`config.mk`:
```
export PLATFORM = ihp-sg13g2
export DESIGN_NAME = skip_divider
export DESIGN_NICKNAME = d
export VERILOG_FILES = /design/src/rtl/skip_divider_pkg.sv /design/src/rtl/skip_sub.sv /design/src/rtl/skip_divider.sv
export SDC_FILE = /design/constraint.sdc
export NUM_CORES = 1
export LEC_CHECK = 0
export BUFFER_PORTS_ARGS = -buffer_cell sg13g2_buf_4
export CORE_MARGIN = 25
export CORE_UTILIZATION = 58
export DETAILED_ROUTE_END_ITERATION = 10
export GPL_TIMING_DRIVEN = 1
export MAX_ROUTING_LAYER = Metal4
export PLACE_DENSITY = 0.87
export SYNTH_ARGS = -nofsm -noshare
export SYNTH_HDL_FRONTEND = slang
export SYNTH_SLANG_ARGS = --single-unit
```
`constraint.sdc`:
```
create_clock -name clk -period 2.45 [get_ports clk]
set_input_delay 0.49 -clock clk [delete_from_list [all_inputs] [get_ports clk]]
set_output_delay 0.49 -clock clk [all_outputs]
set_load 0.02 [all_outputs]
```
`src/rtl/skip_divider_pkg.sv`:
```
// Shared types and constants for the skip-subtractor based divider.
// No logic of its own; pure declarations.
// No flow control; consumed by skip_divider and skip_sub.
package skip_divider_pkg;

  // Divider control states.
  typedef enum logic [1:0] {
    IDLE = 2'd0,
    BUSY = 2'd1,
    DONE = 2'd2
  } state_t;

  // Default operand width and skip-block size.
  localparam int DEF_WIDTH = 16;
  localparam int DEF_BLK   = 4;

  // Quotient reported for a zero divisor (all ones).
  localparam logic [DEF_WIDTH-1:0] DBZ_QUOTIENT = '1;

endpackage

```
`src/rtl/skip_sub.sv`:
```
// Combinational W-bit carry-skip subtractor: diff = a - b via a + ~b + 1.
// Latency: zero cycles (purely combinational).
// No flow control; carry_out=1 means no borrow (a >= b).
module skip_sub
  import skip_divider_pkg::*;
#(
  parameter int W   = DEF_WIDTH + 1,
  parameter int BLK = DEF_BLK
) (
  input  logic [W-1:0] a,
  input  logic [W-1:0] b,
  output logic [W-1:0] diff,
  output logic         carry_out
);

  // Pad to whole blocks with at least one spare bit above W so the carry
  // into bit W is always an ordinary internal ripple carry.
  localparam int NBLK = (W + BLK) / BLK;
  localparam int PW   = NBLK * BLK;

  logic [W-1:0]  b_inv;
  logic [PW-1:0] ap;
  logic [PW-1:0] bp;
  logic [PW-1:0] p;
  logic [PW-1:0] g;
  logic [PW-1:0] c;
  logic [PW-1:0] s;
  logic [NBLK:0] bc;
  logic          unused_bits;

  assign b_inv = ~b;
  assign ap    = PW'(a);
  assign bp    = PW'(b_inv);
  assign p     = ap ^ bp;
  assign g     = ap & bp;

  // Ripple inside each block; a block's carry-out bypasses the ripple
  // when every propagate bit in the block is set.
  always_comb begin
    c     = '0;
    bc    = '0;
    bc[0] = 1'b1;  // the +1 of the two's-complement subtraction
    for (int k = 0; k < NBLK; k++) begin
      c[k*BLK] = bc[k];
      for (int i = 1; i < BLK; i++) begin
        c[k*BLK+i] = g[k*BLK+i-1] | (p[k*BLK+i-1] & c[k*BLK+i-1]);
      end
      bc[k+1] = (&p[k*BLK +: BLK]) ? bc[k]
              : (g[k*BLK+BLK-1] | (p[k*BLK+BLK-1] & c[k*BLK+BLK-1]));
    end
  end

  assign s         = p ^ c;
  assign diff      = s[W-1:0];
  assign carry_out = c[W];

  // Padding sum bits and the top skip carry carry no information.
  assign unused_bits = ^{s[PW-1:W], bc[NBLK]};

endmodule

```
`src/rtl/skip_divider.sv`:
```
// Sequential unsigned restoring divider, one quotient bit per clock.
// Latency: out_valid WIDTH+1 edges counting the accepting edge; 1 edge for a zero divisor.
// Backpressure: one request in flight; result held stable until out_ready, in_ready only in IDLE.
module skip_divider
  import skip_divider_pkg::*;
#(
  parameter int WIDTH = DEF_WIDTH,
  parameter int BLK   = DEF_BLK
) (
  input  logic             clk,
  input  logic             rst_n,
  input  logic             in_valid,
  output logic             in_ready,
  input  logic [WIDTH-1:0] dividend,
  input  logic [WIDTH-1:0] divisor,
  output logic             out_valid,
  input  logic             out_ready,
  output logic [WIDTH-1:0] quotient,
  output logic [WIDTH-1:0] remainder,
  output logic             div_by_zero
);

  localparam int              CW   = $clog2(WIDTH + 1);
  localparam logic [CW-1:0]   LAST = CW'(WIDTH - 1);
  localparam logic [WIDTH-1:0] DBZ_Q = {WIDTH{DBZ_QUOTIENT[0]}};

  state_t           state;
  state_t           state_nx;
  logic [WIDTH-1:0] q_reg;
  logic [WIDTH-1:0] d_reg;
  logic [WIDTH:0]   r_reg;
  logic [CW-1:0]    cnt;

  logic [WIDTH:0]   r_shift;
  logic [WIDTH:0]   t_diff;
  logic             no_borrow;
  logic [WIDTH:0]   r_next;
  logic [WIDTH-1:0] q_next;
  logic             accept;
  logic             last_iter;
  logic             unused_rtop;

  // Shift the next dividend bit into the partial remainder and trial-subtract.
  assign r_shift = {r_reg[WIDTH-1:0], q_reg[WIDTH-1]};

  skip_sub #(
    .W   (WIDTH + 1),
    .BLK (BLK)
  ) u_sub (
    .a         (r_shift),
    .b         ({1'b0, d_reg}),
    .diff      (t_diff),
    .carry_out (no_borrow)
  );

  assign r_next    = no_borrow ? t_diff : r_shift;
  assign q_next    = {q_reg[WIDTH-2:0], no_borrow};
  assign last_iter = (cnt == LAST);

  // R[WIDTH] is shifted out every step; the restoring step keeps it zero.
  assign unused_rtop = r_reg[WIDTH];

  // State register.
  always_ff @(posedge clk or negedge rst_n) begin
    if (!rst_n) begin
      state <= IDLE;
    end else begin
      state <= state_nx;
    end
  end

  // Next-state and handshake outputs.
  always_comb begin
    state_nx  = state;
    in_ready  = 1'b0;
    out_valid = 1'b0;
    accept    = 1'b0;
    case (state)
      IDLE: begin
        in_ready = 1'b1;
        accept   = in_valid;
        if (in_valid) begin
          state_nx = (divisor == '0) ? DONE : BUSY;
        end
      end
      BUSY: begin
        if (last_iter) begin
          state_nx = DONE;
        end
      end
      DONE: begin
        out_valid = 1'b1;
        if (out_ready) begin
          state_nx = IDLE;
        end
      end
      default: state_nx = IDLE;
    endcase
  end

  // Datapath: capture on accept, iterate while busy, publish result on the last step.
  always_ff @(posedge clk or negedge rst_n) begin
    if (!rst_n) begin
      q_reg       <= '0;
      d_reg       <= '0;
      r_reg       <= '0;
      cnt         <= '0;
      quotient    <= '0;
      remainder   <= '0;
      div_by_zero <= 1'b0;
    end else if (accept) begin
      q_reg       <= dividend;
      d_reg       <= divisor;
      r_reg       <= '0;
      cnt         <= '0;
      div_by_zero <= 1'b0;
      if (divisor == '0) begin
        quotient    <= DBZ_Q;
        remainder   <= dividend;
        div_by_zero <= 1'b1;
      end
    end else if (state == BUSY) begin
      q_reg <= q_next;
      r_reg <= r_next;
      cnt   <= cnt + 1'b1;
      if (last_iter) begin
        quotient  <= q_next;
        remainder <= r_next[WIDTH-1:0];
      end
    end
  end

endmodule

```
Word-level counts from Yosys, hierarchy flattened --
Cells that the tools add are included.
Storage, ports and cells: flip-flop bits (word level) 88, bits of input ports 36, logic and storage cells 91
Operators by class: $add $sub $neg 1, equality and inequality tests 7, multiplexer cells 28, bitwise operators 37, reduce and logical (&&, ||, !) cells 10
Operators by type and width (count):
- two-way mux 16 bit | 13
- AND 17 bit | 1
- NOT 16 -> 17 bit | 1
- bitwise OR 1 bit | 17
- XOR 17 bit | 1
- AND 1 bit | 16
- zero test 16 bit | 1
- AND reduction 4 bit | 4
- XOR 16 bit | 1
- two-way mux 5 bit | 2
- two-way mux 1 bit | 8
- two-way mux 2 bit | 4
- inequality test 2 bit (second input constant) | 3
- case mux 2 bit (3 select lines) | 1
- AND reduction 3 bit | 2
- adder 5 x 1 -> 5 bit (second input constant) | 1
- == test 5 x 4 -> 1 bit (second input constant) | 1
- nonzero test 2 bit | 2
- == test 2 x 1 -> 1 bit (second input constant) | 1
- == test 2 bit (second input constant) | 1
- zero test 2 bit | 1
- inequality test 2 x 1 -> 1 bit (second input constant) | 1

Longest topological paths before layout --
Gate-level depths: netlist (run 1).
depth in word-level cells 43, gate-level depth with buffers 11, depth with buffers taken out 9

Modules after synthesis --
From an unflattened synthesis (run 1), not the netlist that was laid out.
Unflattened totals: cells, all modules 510, area, all modules 8450.3 µm²
By module, submodules not included:
- skip_divider | instances 1, cells each 379, area an instance 7085.8 µm², sequential area each 4311.0 µm²
- skip_sub | instances 1, cells each 131, area an instance 1364.4 µm², sequential area each 0.0 µm²

Least setup slack after synthesis (run 1) --
Ideal clock, no wire load.
path kind reg-to-reg, start point register d_reg[4], end point register r_reg[11], library setup time 0.128 ns, arrival time 1.583 ns, required time 2.322 ns, path slack 0.739 ns, stages on the path, launching flop included 11, buffers on the path 1, period minus slack after synthesis 1.711 ns, cell sequence dfrbpq_1 nand2b_2 a221oi_1 or4_2 nand4_1 a221oi_1 nor4_2 buf_8 nor3_2 xnor2_1 a21oi_1
On the way: cells in the longest elaborated chain, start to end 34
RTL lines:
- start: declaration | RTL line skip_divider.sv:30 | logic [WIDTH-1:0] d_reg;
- start signal: assignment | RTL line skip_divider.sv:113 | d_reg <= divisor;
- NOT 16 -> 17 bit (*) | RTL line skip_sub.sv:31 | assign b_inv = ~b;
- XOR 17 bit | RTL line skip_sub.sv:34 | assign p = ap ^ bp;
- AND 1 bit | RTL line skip_sub.sv:46 | c[k*BLK+i] = g[k*BLK+i-1] | (p[k*BLK+i-1] & c[k*BLK+i-1]);
- bitwise OR 1 bit | RTL line skip_sub.sv:46
- AND 1 bit | RTL line skip_sub.sv:46
- bitwise OR 1 bit | RTL line skip_sub.sv:46
- AND 1 bit | RTL line skip_sub.sv:46
- bitwise OR 1 bit | RTL line skip_sub.sv:46
- [18 not listed]
- AND 1 bit | RTL line skip_sub.sv:49 | : (g[k*BLK+BLK-1] | (p[k*BLK+BLK-1] & c[k*BLK+BLK-1]));
- bitwise OR 1 bit | RTL line skip_sub.sv:49
- two-way mux 1 bit | RTL line skip_sub.sv:48 | bc[k+1] = (&p[k*BLK +: BLK]) ? bc[k]
- AND 1 bit | RTL line skip_sub.sv:46
- bitwise OR 1 bit | RTL line skip_sub.sv:46
- two-way mux 16 bit (*) | RTL line skip_divider.sv:56 | assign r_next = no_borrow ? t_diff : r_shift;
- two-way mux 16 bit (*) | RTL line skip_divider.sv:122 | end else if (state == BUSY) begin
- two-way mux 16 bit (*) | RTL line skip_divider.sv:111 | end else if (accept) begin
- end signal: assignment | RTL line skip_divider.sv:124 | r_reg <= r_next;
- end: declaration | RTL line skip_divider.sv:31 | logic [WIDTH:0] r_reg;
Mark *: on every way between the ends. The rest lies on a longest branch, timed or not. The select of a mux whose other input is x is not followed. A chain may end at the register's enable or synchronous reset.

Worst setup path in the final report (run 1) --
start point register d_reg[6], end point register r_reg[5]
On the way: cells in the longest elaborated chain, start to end 30
RTL lines (RTL line):
- NOT 16 -> 17 bit (*) | skip_sub.sv:31
- XOR 17 bit | skip_sub.sv:34
- AND 1 bit | skip_sub.sv:46
- bitwise OR 1 bit | skip_sub.sv:46
- AND 1 bit | skip_sub.sv:49
- bitwise OR 1 bit | skip_sub.sv:49
- two-way mux 1 bit (*) | skip_sub.sv:48
- AND 1 bit | skip_sub.sv:46
- [14 not listed]
- AND 1 bit | skip_sub.sv:49
- bitwise OR 1 bit | skip_sub.sv:49
- two-way mux 1 bit (*) | skip_sub.sv:48
- AND 1 bit (*) | skip_sub.sv:46
- bitwise OR 1 bit (*) | skip_sub.sv:46
- two-way mux 16 bit (*) | skip_divider.sv:56
- two-way mux 16 bit (*) | skip_divider.sv:122
- two-way mux 16 bit (*) | skip_divider.sv:111
Marked as above.

==> results of run 1 <==
-- cells by family (layout without fill, tap and decap cells) --
group	after synthesis	in the layout	synth area share
AO/OA/AOI/OAI	129	129	0.147
buffers and inverters	94	194	0.0718
multiplexers	13	13	0.0267
flip-flops	88	88	0.488
AND/OR/NAND/NOR	204	204	0.221
XOR/XNOR	28	28	0.0460
-- layout make-up --
cell class	instances	area, um^2
inverters	51	278
repair buffers	118	1370
multi-input cells	374	3900
clock buffers	17	392
clock inverters	8	43.5
flip-flops and latches	88	4310
fillers	684	4570
-- worst min-delay path, delay by kind of cell, from the launching register on --
kind / cells / cell delay, ns
flip-flops: 1 / 0.18
AO/OA/AOI/OAI: 1 / 0.04
buffers and inverters: 1 / 0.03
-- how the worst max path moves through the flow --
stage	from	to	slack, ns
CTS	d_reg[4]	r_reg[5]	0.26
global placement	d_reg[6]	remainder[0]	0.39
floorplan	d_reg[4]	r_reg[11]	0.74
finish	d_reg[6]	r_reg[5]	0.22
detailed placement	d_reg[6]	remainder[1]	0.30
global route	r_reg[8]	r_reg[5]	0.08
-- cells in the mapped netlist (all sizes together) --
| master | n |
|---|---|
| inv | 51 |
| nor4 | 17 |
| or4 | 4 |
| a221oi | 8 |
| or3 | 5 |
| o21ai | 47 |
| nor2 | 17 |
| and3 | 5 |
| nand4 | 5 |
| a22oi | 36 |
| nand2 | 58 |
| mux2 | 13 |
| xnor2 | 21 |
| or2 | 14 |
| nor2b | 16 |
| nand3 | 12 |
| xor2 | 7 |
| and4 | 3 |
| nand2b | 17 |
| a21o | 6 |
| and2 | 6 |
| buf | 43 |
| dfrbpq | 88 |
| a21oi | 32 |
| nor3 | 23 |
| nand3b | 2 |
-- stage by stage --
stage / cells / utilization / area (um^2) / hold WS (ns) / setup slack [ns]
global placement: 631 / 0.663 / 9850 / 0.276 / 0.395
detailed placement: 631 / 0.663 / 9850 / 0.280 / 0.298
finish: 656 / 0.692 / 10300 / 0.287 / 0.223
global route: 656 / 0.692 / 10300 / 0.285 / 0.0835
CTS: 656 / 0.692 / 10300 / 0.291 / 0.259
floorplan: 556 / - / 8840 / 0.259 / 0.739
-- metal layers --
layer   vias up  track usage
Metal1     2183            -
Metal2     2024        0.231
Metal3      169        0.117
Metal4        0     0.000436
Metal5        -            -
-- power groups by stage --
stage,registers [uW],logic (uW),clock network (uW)
floorplan,3240,2120,0
global placement,3280,2750,0
detailed placement,3300,2890,0
CTS,3290,2920,882
global route,3360,3210,934
finish,3290,2940,866
==> results_dict.tcl, run 1 <==
set metrics [dict create \
    nets 686 \
    seq_power_share 0.464 \
    cts_tree "done" \
    switchingPower_uw 2410 \
    grt-ovfl-total 0 \
    max_slew.worst_pin.slew_ns 0.494 \
    violations "fanout limit" \
    cts_sinks 88 \
    worstReg2RegStart "d_reg[6]" \
    grt_pass1_vias 4339 \
    p_int_uw 4690 \
    grt_max_degree 17 \
    final_cell_mix "dfrbpq_1, buf_4, inv_1, nand2_1, o21ai_1" \
    min_to "quotient[12]" \
    port_buffers 70 \
    r2r-end "r_reg[5]" \
    drcViolationCount 0 \
    clock_latency_ns 0.34 \
    postRouteAntennaNets 0 \
    r2r_setup_slack_ns 0.22 \
    dr.pass1.iters 5 \
    clock_path_buffers 2 \
    swShare 0.339 \
    required_ns 2.65 \
    cp.depth 10 \
    slew_violations 0 \
    yosysSeqAreaShare 0.488 \
    place_congestion 0.654 \
    cts_resized 0 \
    die_w_um 173 \
    routed_wl_um 18700 \
    die-area_mm2 0.0301 \
    htreeDepth 4 \
    routed-wl-metal4_um 770 \
    num_rows 32 \
    synth_seq_cells 88 \
    drive_gt1_frac 0.162 \
    netlist_area_mm2 0.00884 \
    synth_area_per_cell_um2 15.9 \
    hp-class "register to register" \
    numCtsBuffers 17 \
    clock_power_share 0.122 \
    finalCriticalPeriod_ns 2.23 \
    synth_top_area_share 0.488 \
    cpLargestDelayFamily "simple AND/OR/NAND/NOR gates" \
    clock_skew_ns 0.00481 \
    routed-wl-metal3_um 7290 \
    yosysWarnings 1 \
    critPathMaxStageDelay_ns 0.45 \
    grt_util_all_layers 0.116 \
    crit_path_start_kind "register" \
    drtIter0Drc 357 \
    ios 71 \
    period_share 0.909 \
    post-cts-setup-buffers 0 \
    p_comb_frac 0.414 \
    syn_inst 556 \
    reg2reg_depth 10 \
    ys_top_cells_by_area "dfrbpq_1, o21ai_1, nand2_1, a22oi_1, xnor2_1" \
    final.setup.tns_ns 0 \
    peakVddDrop_v 0.00769 \
    leakage_uw 0.358 \
    fp.dieH_um 173 \
    syn2layout_area_growth_pct 16.4 \
    p_per_area_mw_per_mm2 690 \
    vias 4376 \
    fp.coreArea_mm2 0.0149 \
    crit_slowest_cell "nor4_2" \
    end_kind "register" \
    path_class "register to register" \
    cts.hold.buffers_added 0 \
    start_util 0.595 \
    cp_cell_sequence "nor2b_1 -> nor3_1 -> or4_2 -> nand4_1 -> a221oi_1 -> nor4_2 -> buf_1 -> nor3_2 -> xnor2_1 -> a21oi_1" \
    taps 0 \
    clock.fmax_ghz 0.449 \
    wl_metal2_um 10600 \
    diodes 0 \
    maxSlewHeadroom 0.803 \
    cts.root.buffer_cell "buf_4" \
    dp_hpwl_um 14800 \
    syn_nets 592 \
    yosys.area.top_type "dfrbpq_1" \
    synth_cell_type_count 33 \
    status "complete, but fails checks" \
    viasPerCell 6.67 \
    finalHoldViolCount 0 \
    totalPowerFinal_uw 7100 \
    min_from "quotient[12]" \
    grt_pass1_wl_um 29900 \
    crit_fanout 8 \
    grt_antenna_before_repair 0 \
    cts.clk_slew.worst_paths_ns 0.04 \
    finalSetupViolCount 0 \
    top_layer "Metal4" \
    wl_per_cell_um 28.5 \
    rsz0062_at_grt "no" \
    drv_fanout 1 \
    cap_violations 0 \
    cp.arrival_ns 2.43 \
    crit_buf_inv 1 \
    final_common_cell "dfrbpq_1" \
    hold_depth 2 \
]
(Power assumes the default switching activity.)
==> run 2, diff against run 1 <==
RECOVER_POWER = 25   (was unset)
==> run 2 against run 1 <==
The run still ends with fanout limit unresolved. Combinational power hardly changed. Register-to-register slack hardly changed. Highest routed layer unchanged. Hold slack hardly changed. Sequential power hardly changed. Design area hardly changed. Utilization is 0.061 points lower. Clock-buffer cell count stayed put. Sequential share of layout area hardly changed.
==> results_dict.tcl, run 2 (synthesized netlist as in run 1, its figures left out) <==
set metrics [dict create \
    status "complete, but fails checks" \
    violations "fanout limit" \
    r2r-end "r_reg[5]" \
    layout_setup_ws_ns 0.214 \
    wl_metal2_um 10600 \
    grt_pass1_vias 4339 \
    diodes 0 \
    clock_skew_ns 0.00468 \
    dp_slack_ns 0.298 \
    port_buffers 70 \
    fp.coreArea_mm2 0.0149 \
    drtIter0Drc 355 \
    final_common_cell "dfrbpq_1" \
    drive_gt1_frac 0.159 \
    final.setup.tns_ns 0 \
    clock_latency_ns 0.34 \
    r2r_setup_slack_ns 0.21 \
    finalCriticalPeriod_ns 2.24 \
    cts_sinks 88 \
    grt_util_all_layers 0.116 \
    required_ns 2.65 \
    max_slew.worst_pin.slew_ns 0.502 \
    reg2reg_depth 10 \
    drv_fanout 1 \
    postRouteAntennaNets 0 \
    routed-wl-metal3_um 7290 \
    min_to "quotient[12]" \
    grt_pass1_wl_um 29900 \
    routed-wl-metal4_um 773 \
    cts.hold.buffers_added 0 \
    dr.pass1.iters 4 \
    wl_per_cell_um 28.5 \
    cts_tree "done" \
    die-area_mm2 0.0301 \
    path_class "register to register" \
    postLayoutCellArea_mm2 0.0103 \
    place_congestion 0.654 \
    nets 686 \
    num_rows 32 \
    post-cts-setup-buffers 0 \
    drcViolationCount 0 \
    crit_fanout 8 \
    min_from "quotient[12]" \
    hold_depth 2 \
    ios 71 \
    routed_wl_um 18700 \
    dpl_cell_area_mm2 0.00985 \
    clock_path_buffers 2 \
    grt_max_degree 17 \
    taps 0 \
    peakVddDrop_v 0.00770 \
    period_share 0.913 \
    fp.dieH_um 173 \
    die_w_um 173 \
    hp-class "register to register" \
    cts.clk_slew.worst_paths_ns 0.03 \
    numCtsBuffers 17 \
    cp.arrival_ns 2.44 \
    clock.fmax_ghz 0.447 \
    final_cell_mix "dfrbpq_1, buf_4, inv_1, nand2_1, buf_1" \
    start_util 0.595 \
    syn2layout_area_growth_pct 16.2 \
    worstReg2RegStart "d_reg[6]" \
    htreeDepth 4 \
    p_per_area_mw_per_mm2 690 \
    timing.hold.ws_ns 0.287 \
    maxSlewHeadroom 0.800 \
    slew_violations 0 \
    grt-ovfl-total 0 \
    finalSetupViolCount 0 \
    end_kind "register" \
    finalHoldViolCount 0 \
    cap_violations 0 \
    vias 4364 \
    crit_path_start_kind "register" \
    leakage_uw 0.358 \
    cts.root.buffer_cell "buf_4" \
    dp_hpwl_um 14800 \
    cts_resized 0 \
    final_util 0.692 \
    grt_antenna_before_repair 0 \
    rsz0062_at_grt "no" \
    viasPerCell 6.65 \
]
## run 2: worst max-delay path, cell delays in order, from the launching register on
cell	delay, ns
dfrbpq_1	0.26
nor2b_1	0.13
nor3_1	0.07
or4_2	0.25
nand4_1	0.11
a221oi_1	0.15
nor4_2	0.45
buf_1	0.33
nor3_2	0.09
xnor2_1	0.14
a21oi_1	0.12
## run 2: metrics by stage
step / power (uW) / std cells
after detailed placement: 6200 / 631
after CTS: 7090 / 656
after global routing: 7500 / 656
final: 7100 / 656
after global placement: 6030 / 631
after floorplan: 5370 / 556
## run 2: final cells by class
type                            instances  area [um^2]
Fill cell                             684         4580
Sequential cell                        88         4310
Timing Repair Buffer                  118         1360
Clock buffer                           17          392
Inverter                               51          278
Clock inverter                          8         43.5
Multi-Input combinational cell        374         3900
## run 2: worst max-delay path by stage
stage | to | depth (start not counted) | from | slack (ns)
2_1_floorplan | r_reg[11] | 10 | d_reg[4] | 0.74
3_3_place_gp | remainder[0] | 10 | d_reg[6] | 0.39
3_5_place_dp | remainder[1] | 10 | d_reg[6] | 0.30
4_1_cts | r_reg[5] | 10 | d_reg[4] | 0.26
5_1_grt | r_reg[5] | 10 | r_reg[8] | 0.08
6_report | r_reg[5] | 10 | d_reg[6] | 0.21
## run 2: power breakdown
group	switching, uW	total [uW]	internal [uW]
clock	364	866	502
sequential	415	3300	2880
combinational	1630	2940	1310
total	2410	7100	4690
## run 2: layer usage
metal / GRT usage / part of all wire
Metal5: - / 0
Metal4: 0.000436 / 0.041
Metal3: 0.117 / 0.39
Metal2: 0.231 / 0.57
==> run 3, diff against run 2 <==
PLACE_DENSITY = 0.88   (was 0.87)
SYNTH_HIERARCHICAL = 1   (was unset)
==> run 3 against run 2 <==
The run still ends with fanout limit unresolved. Total power is 3.5% higher. Clock skew hardly changed. Critical path depth is 5 higher. Hold slack better by 0.019 ns. Cell count is 3.7% lower. Sequential share of layout area is 0.87 points higher. Clock power is 2% higher.
==> results_dict.tcl, run 3 <==
set metrics [dict create \
    place_congestion 0.637 \
    start_util 0.599 \
    final_common_cell "dfrbpq_1" \
    viasPerCell 6.58 \
    crit_path_start_kind "register" \
    routed-wl-metal4_um 898 \
    drtIter0Drc 329 \
    htreeDepth 4 \
    fp.dieH_um 171 \
    postRouteAntennaNets 0 \
    clock_latency_ns 0.34 \
    peakVddDrop_v 0.0174 \
    period_share 0.931 \
    end_kind "register" \
    diodes 0 \
    grt_pass1_vias 4100 \
    cts_sinks 88 \
    wl_per_cell_um 27.8 \
    dr.pass1.iters 5 \
    seq_power_share 0.454 \
    drv_fanout 1 \
    swShare 0.325 \
    routed_wl_um 17600 \
    syn2layout_area_growth_pct 19.6 \
    cpLargestDelayFamily "simple AND/OR/NAND/NOR gates" \
    wl_metal2_um 9850 \
    syn_inst 508 \
    max_slew.worst_pin.slew_ns 0.313 \
    cts.hold.buffers_added 0 \
    layout_setup_ws_ns 0.170 \
    grt_util_all_layers 0.114 \
    ios 71 \
    finalHoldViolCount 0 \
    p_int_uw 4960 \
    maxSlewHeadroom 0.875 \
    drcViolationCount 0 \
    num-fill-cells 624 \
    leakage_uw 0.323 \
    multi_input_area_mm2 0.00359 \
    cts_tree "done" \
    grt-ovfl-total 0 \
    nets 662 \
    crit_slowest_cell "or4_1" \
    crit_fanout 8 \
    hp-class "register to register" \
    grt_max_degree 17 \
    die_w_um 171 \
    grt_antenna_before_repair 0 \
    cts.clk_slew.worst_paths_ns 0.04 \
    taps 0 \
    switchingPower_uw 2390 \
    clock_skew_ns 0.00515 \
    regArea_mm2 0.00431 \
    synth_area_per_cell_um2 16.6 \
    cp.arrival_ns 2.49 \
    clock_power_share 0.120 \
    grt_pass1_wl_um 27500 \
    dp_hpwl_um 13700 \
    vias 4161 \
    required_ns 2.66 \
    netlist_area_mm2 0.00843 \
    final_util 0.717 \
    clock_path_buffers 2 \
    cts.root.buffer_cell "buf_4" \
    port_buffers 70 \
    numCtsBuffers 17 \
    final_cell_mix "dfrbpq_1, nor2_1, buf_4, inv_1, buf_1" \
    finalSetupViolCount 0 \
    num_rows 31 \
    path_class "register to register" \
    status "complete, but fails checks" \
    yosysWarnings 4 \
    p_comb_frac 0.427 \
    routed-wl-metal3_um 6800 \
    finalCriticalPeriod_ns 2.28 \
    critPathMaxStageDelay_ns 0.27 \
    cp_cell_sequence "nor2b_1 -> or2_1 -> a221oi_1 -> a21oi_2 -> a221oi_1 -> or4_1 -> a21oi_2 -> a21o_1 -> nand4_1 -> o21ai_1 -> buf_1 -> buf_4 -> mux2_1 -> nor2_1 -> nor3_1" \
    clock.fmax_ghz 0.439 \
    p_per_area_mw_per_mm2 729 \
    totalPowerFinal_uw 7350 \
    drive_gt1_frac 0.155 \
    violations "fanout limit" \
    dp_slack_ns 0.0829 \
    crit_buf_inv 2 \
    cap_violations 0 \
    die-area_mm2 0.0291 \
    fp.coreArea_mm2 0.0141 \
    top_layer "Metal4" \
    slew_violations 0 \
]
[run 3: cell count changes in the layout (fill, tap and decap cells not counted), moves of 11 or more]
| cell | previous run | this run |
|---|---|---|
| a21oi_1 | 32 | 9 |
| a221oi_1 | 8 | 24 |
| mux2_1 | 13 | 31 |
| nand2_1 | 58 | 20 |
| nor2_1 | 17 | 76 |
| nor3_2 | 12 | 1 |
| nor4_1 | 15 | 4 |
| o21ai_1 | 47 | 33 |
| or2_1 | 14 | 3 |
[run 3: metrics by stage]
| stage | hold slack, ns | area [um^2] | TNS, ns | cells |
|---|---|---|---|---|
| detailed placement | 0.295 | 9600 | 0 | 601 |
| floorplan | 0.270 | 8440 | 0 | 509 |
| CTS | 0.306 | 10000 | 0 | 626 |
| finish | 0.306 | 10100 | 0 | 632 |
| global route | 0.315 | 10100 | -0.0836 | 632 |
| global placement | 0.282 | 9600 | 0 | 601 |
[run 3: worst min-delay path: cells and delay by family, from the launching register on]
kind	cells	cell delay [ns]
buffers and inverters	1	0.03
flip-flops	1	0.18
AO/OA/AOI/OAI	1	0.06
[run 3: cell type report]
cell class | count | share of cell area
flip-flops and latches | 88 | 0.428
repair buffers | 122 | 0.139
clock buffers | 17 | 0.0389
multi-input cells | 335 | 0.356
tie cells | 2 | 0.00144
inverters | 60 | 0.0324
clock inverters | 8 | 0.00432
[run 3: routing by layer]
layer | up-vias | global-route usage
Metal1 | 2051 | -
Metal2 | 1945 | 0.225
Metal3 | 165 | 0.113
Metal4 | 0 | 0.00343
Metal5 | - | -
[run 3: worst paths after layout]
kind	from	end	slack, ns	cells past startpoint
max	r_reg[5]	r_reg[10]	0.17	15
min	remainder[7]	remainder[7]	0.31	2
max reg2reg	r_reg[5]	r_reg[10]	0.17	15
min reg2reg	remainder[7]	remainder[7]	0.31	2
max in group asynchronous	rst_n	q_reg[1]	1.21	4
min in group asynchronous	rst_n	q_reg[9]	0.43	1
[run 3: power groups by stage]
| stage | Clock [uW] | Sequential, uW | Combinational (uW) |
|---|---|---|---|
| 5_1_grt | 948 | 3390 | 3450 |
| 3_5_place_dp | 0 | 3340 | 3020 |
| 2_1_floorplan | 0 | 3360 | 2030 |
| 3_3_place_gp | 0 | 3320 | 2900 |
| 6_report | 879 | 3330 | 3140 |
| 4_1_cts | 888 | 3320 | 3060 |
[run 3: repair_timing]
| action | 4_1_cts | 5_1_grt |
|---|---|---|
| hold endpoints to repair | 0 | 0 |
| setup buffers | 0 | 6 |
| endpoints found under the setup margin | 0 | 32 |
| resized for setup | 0 | 4 |
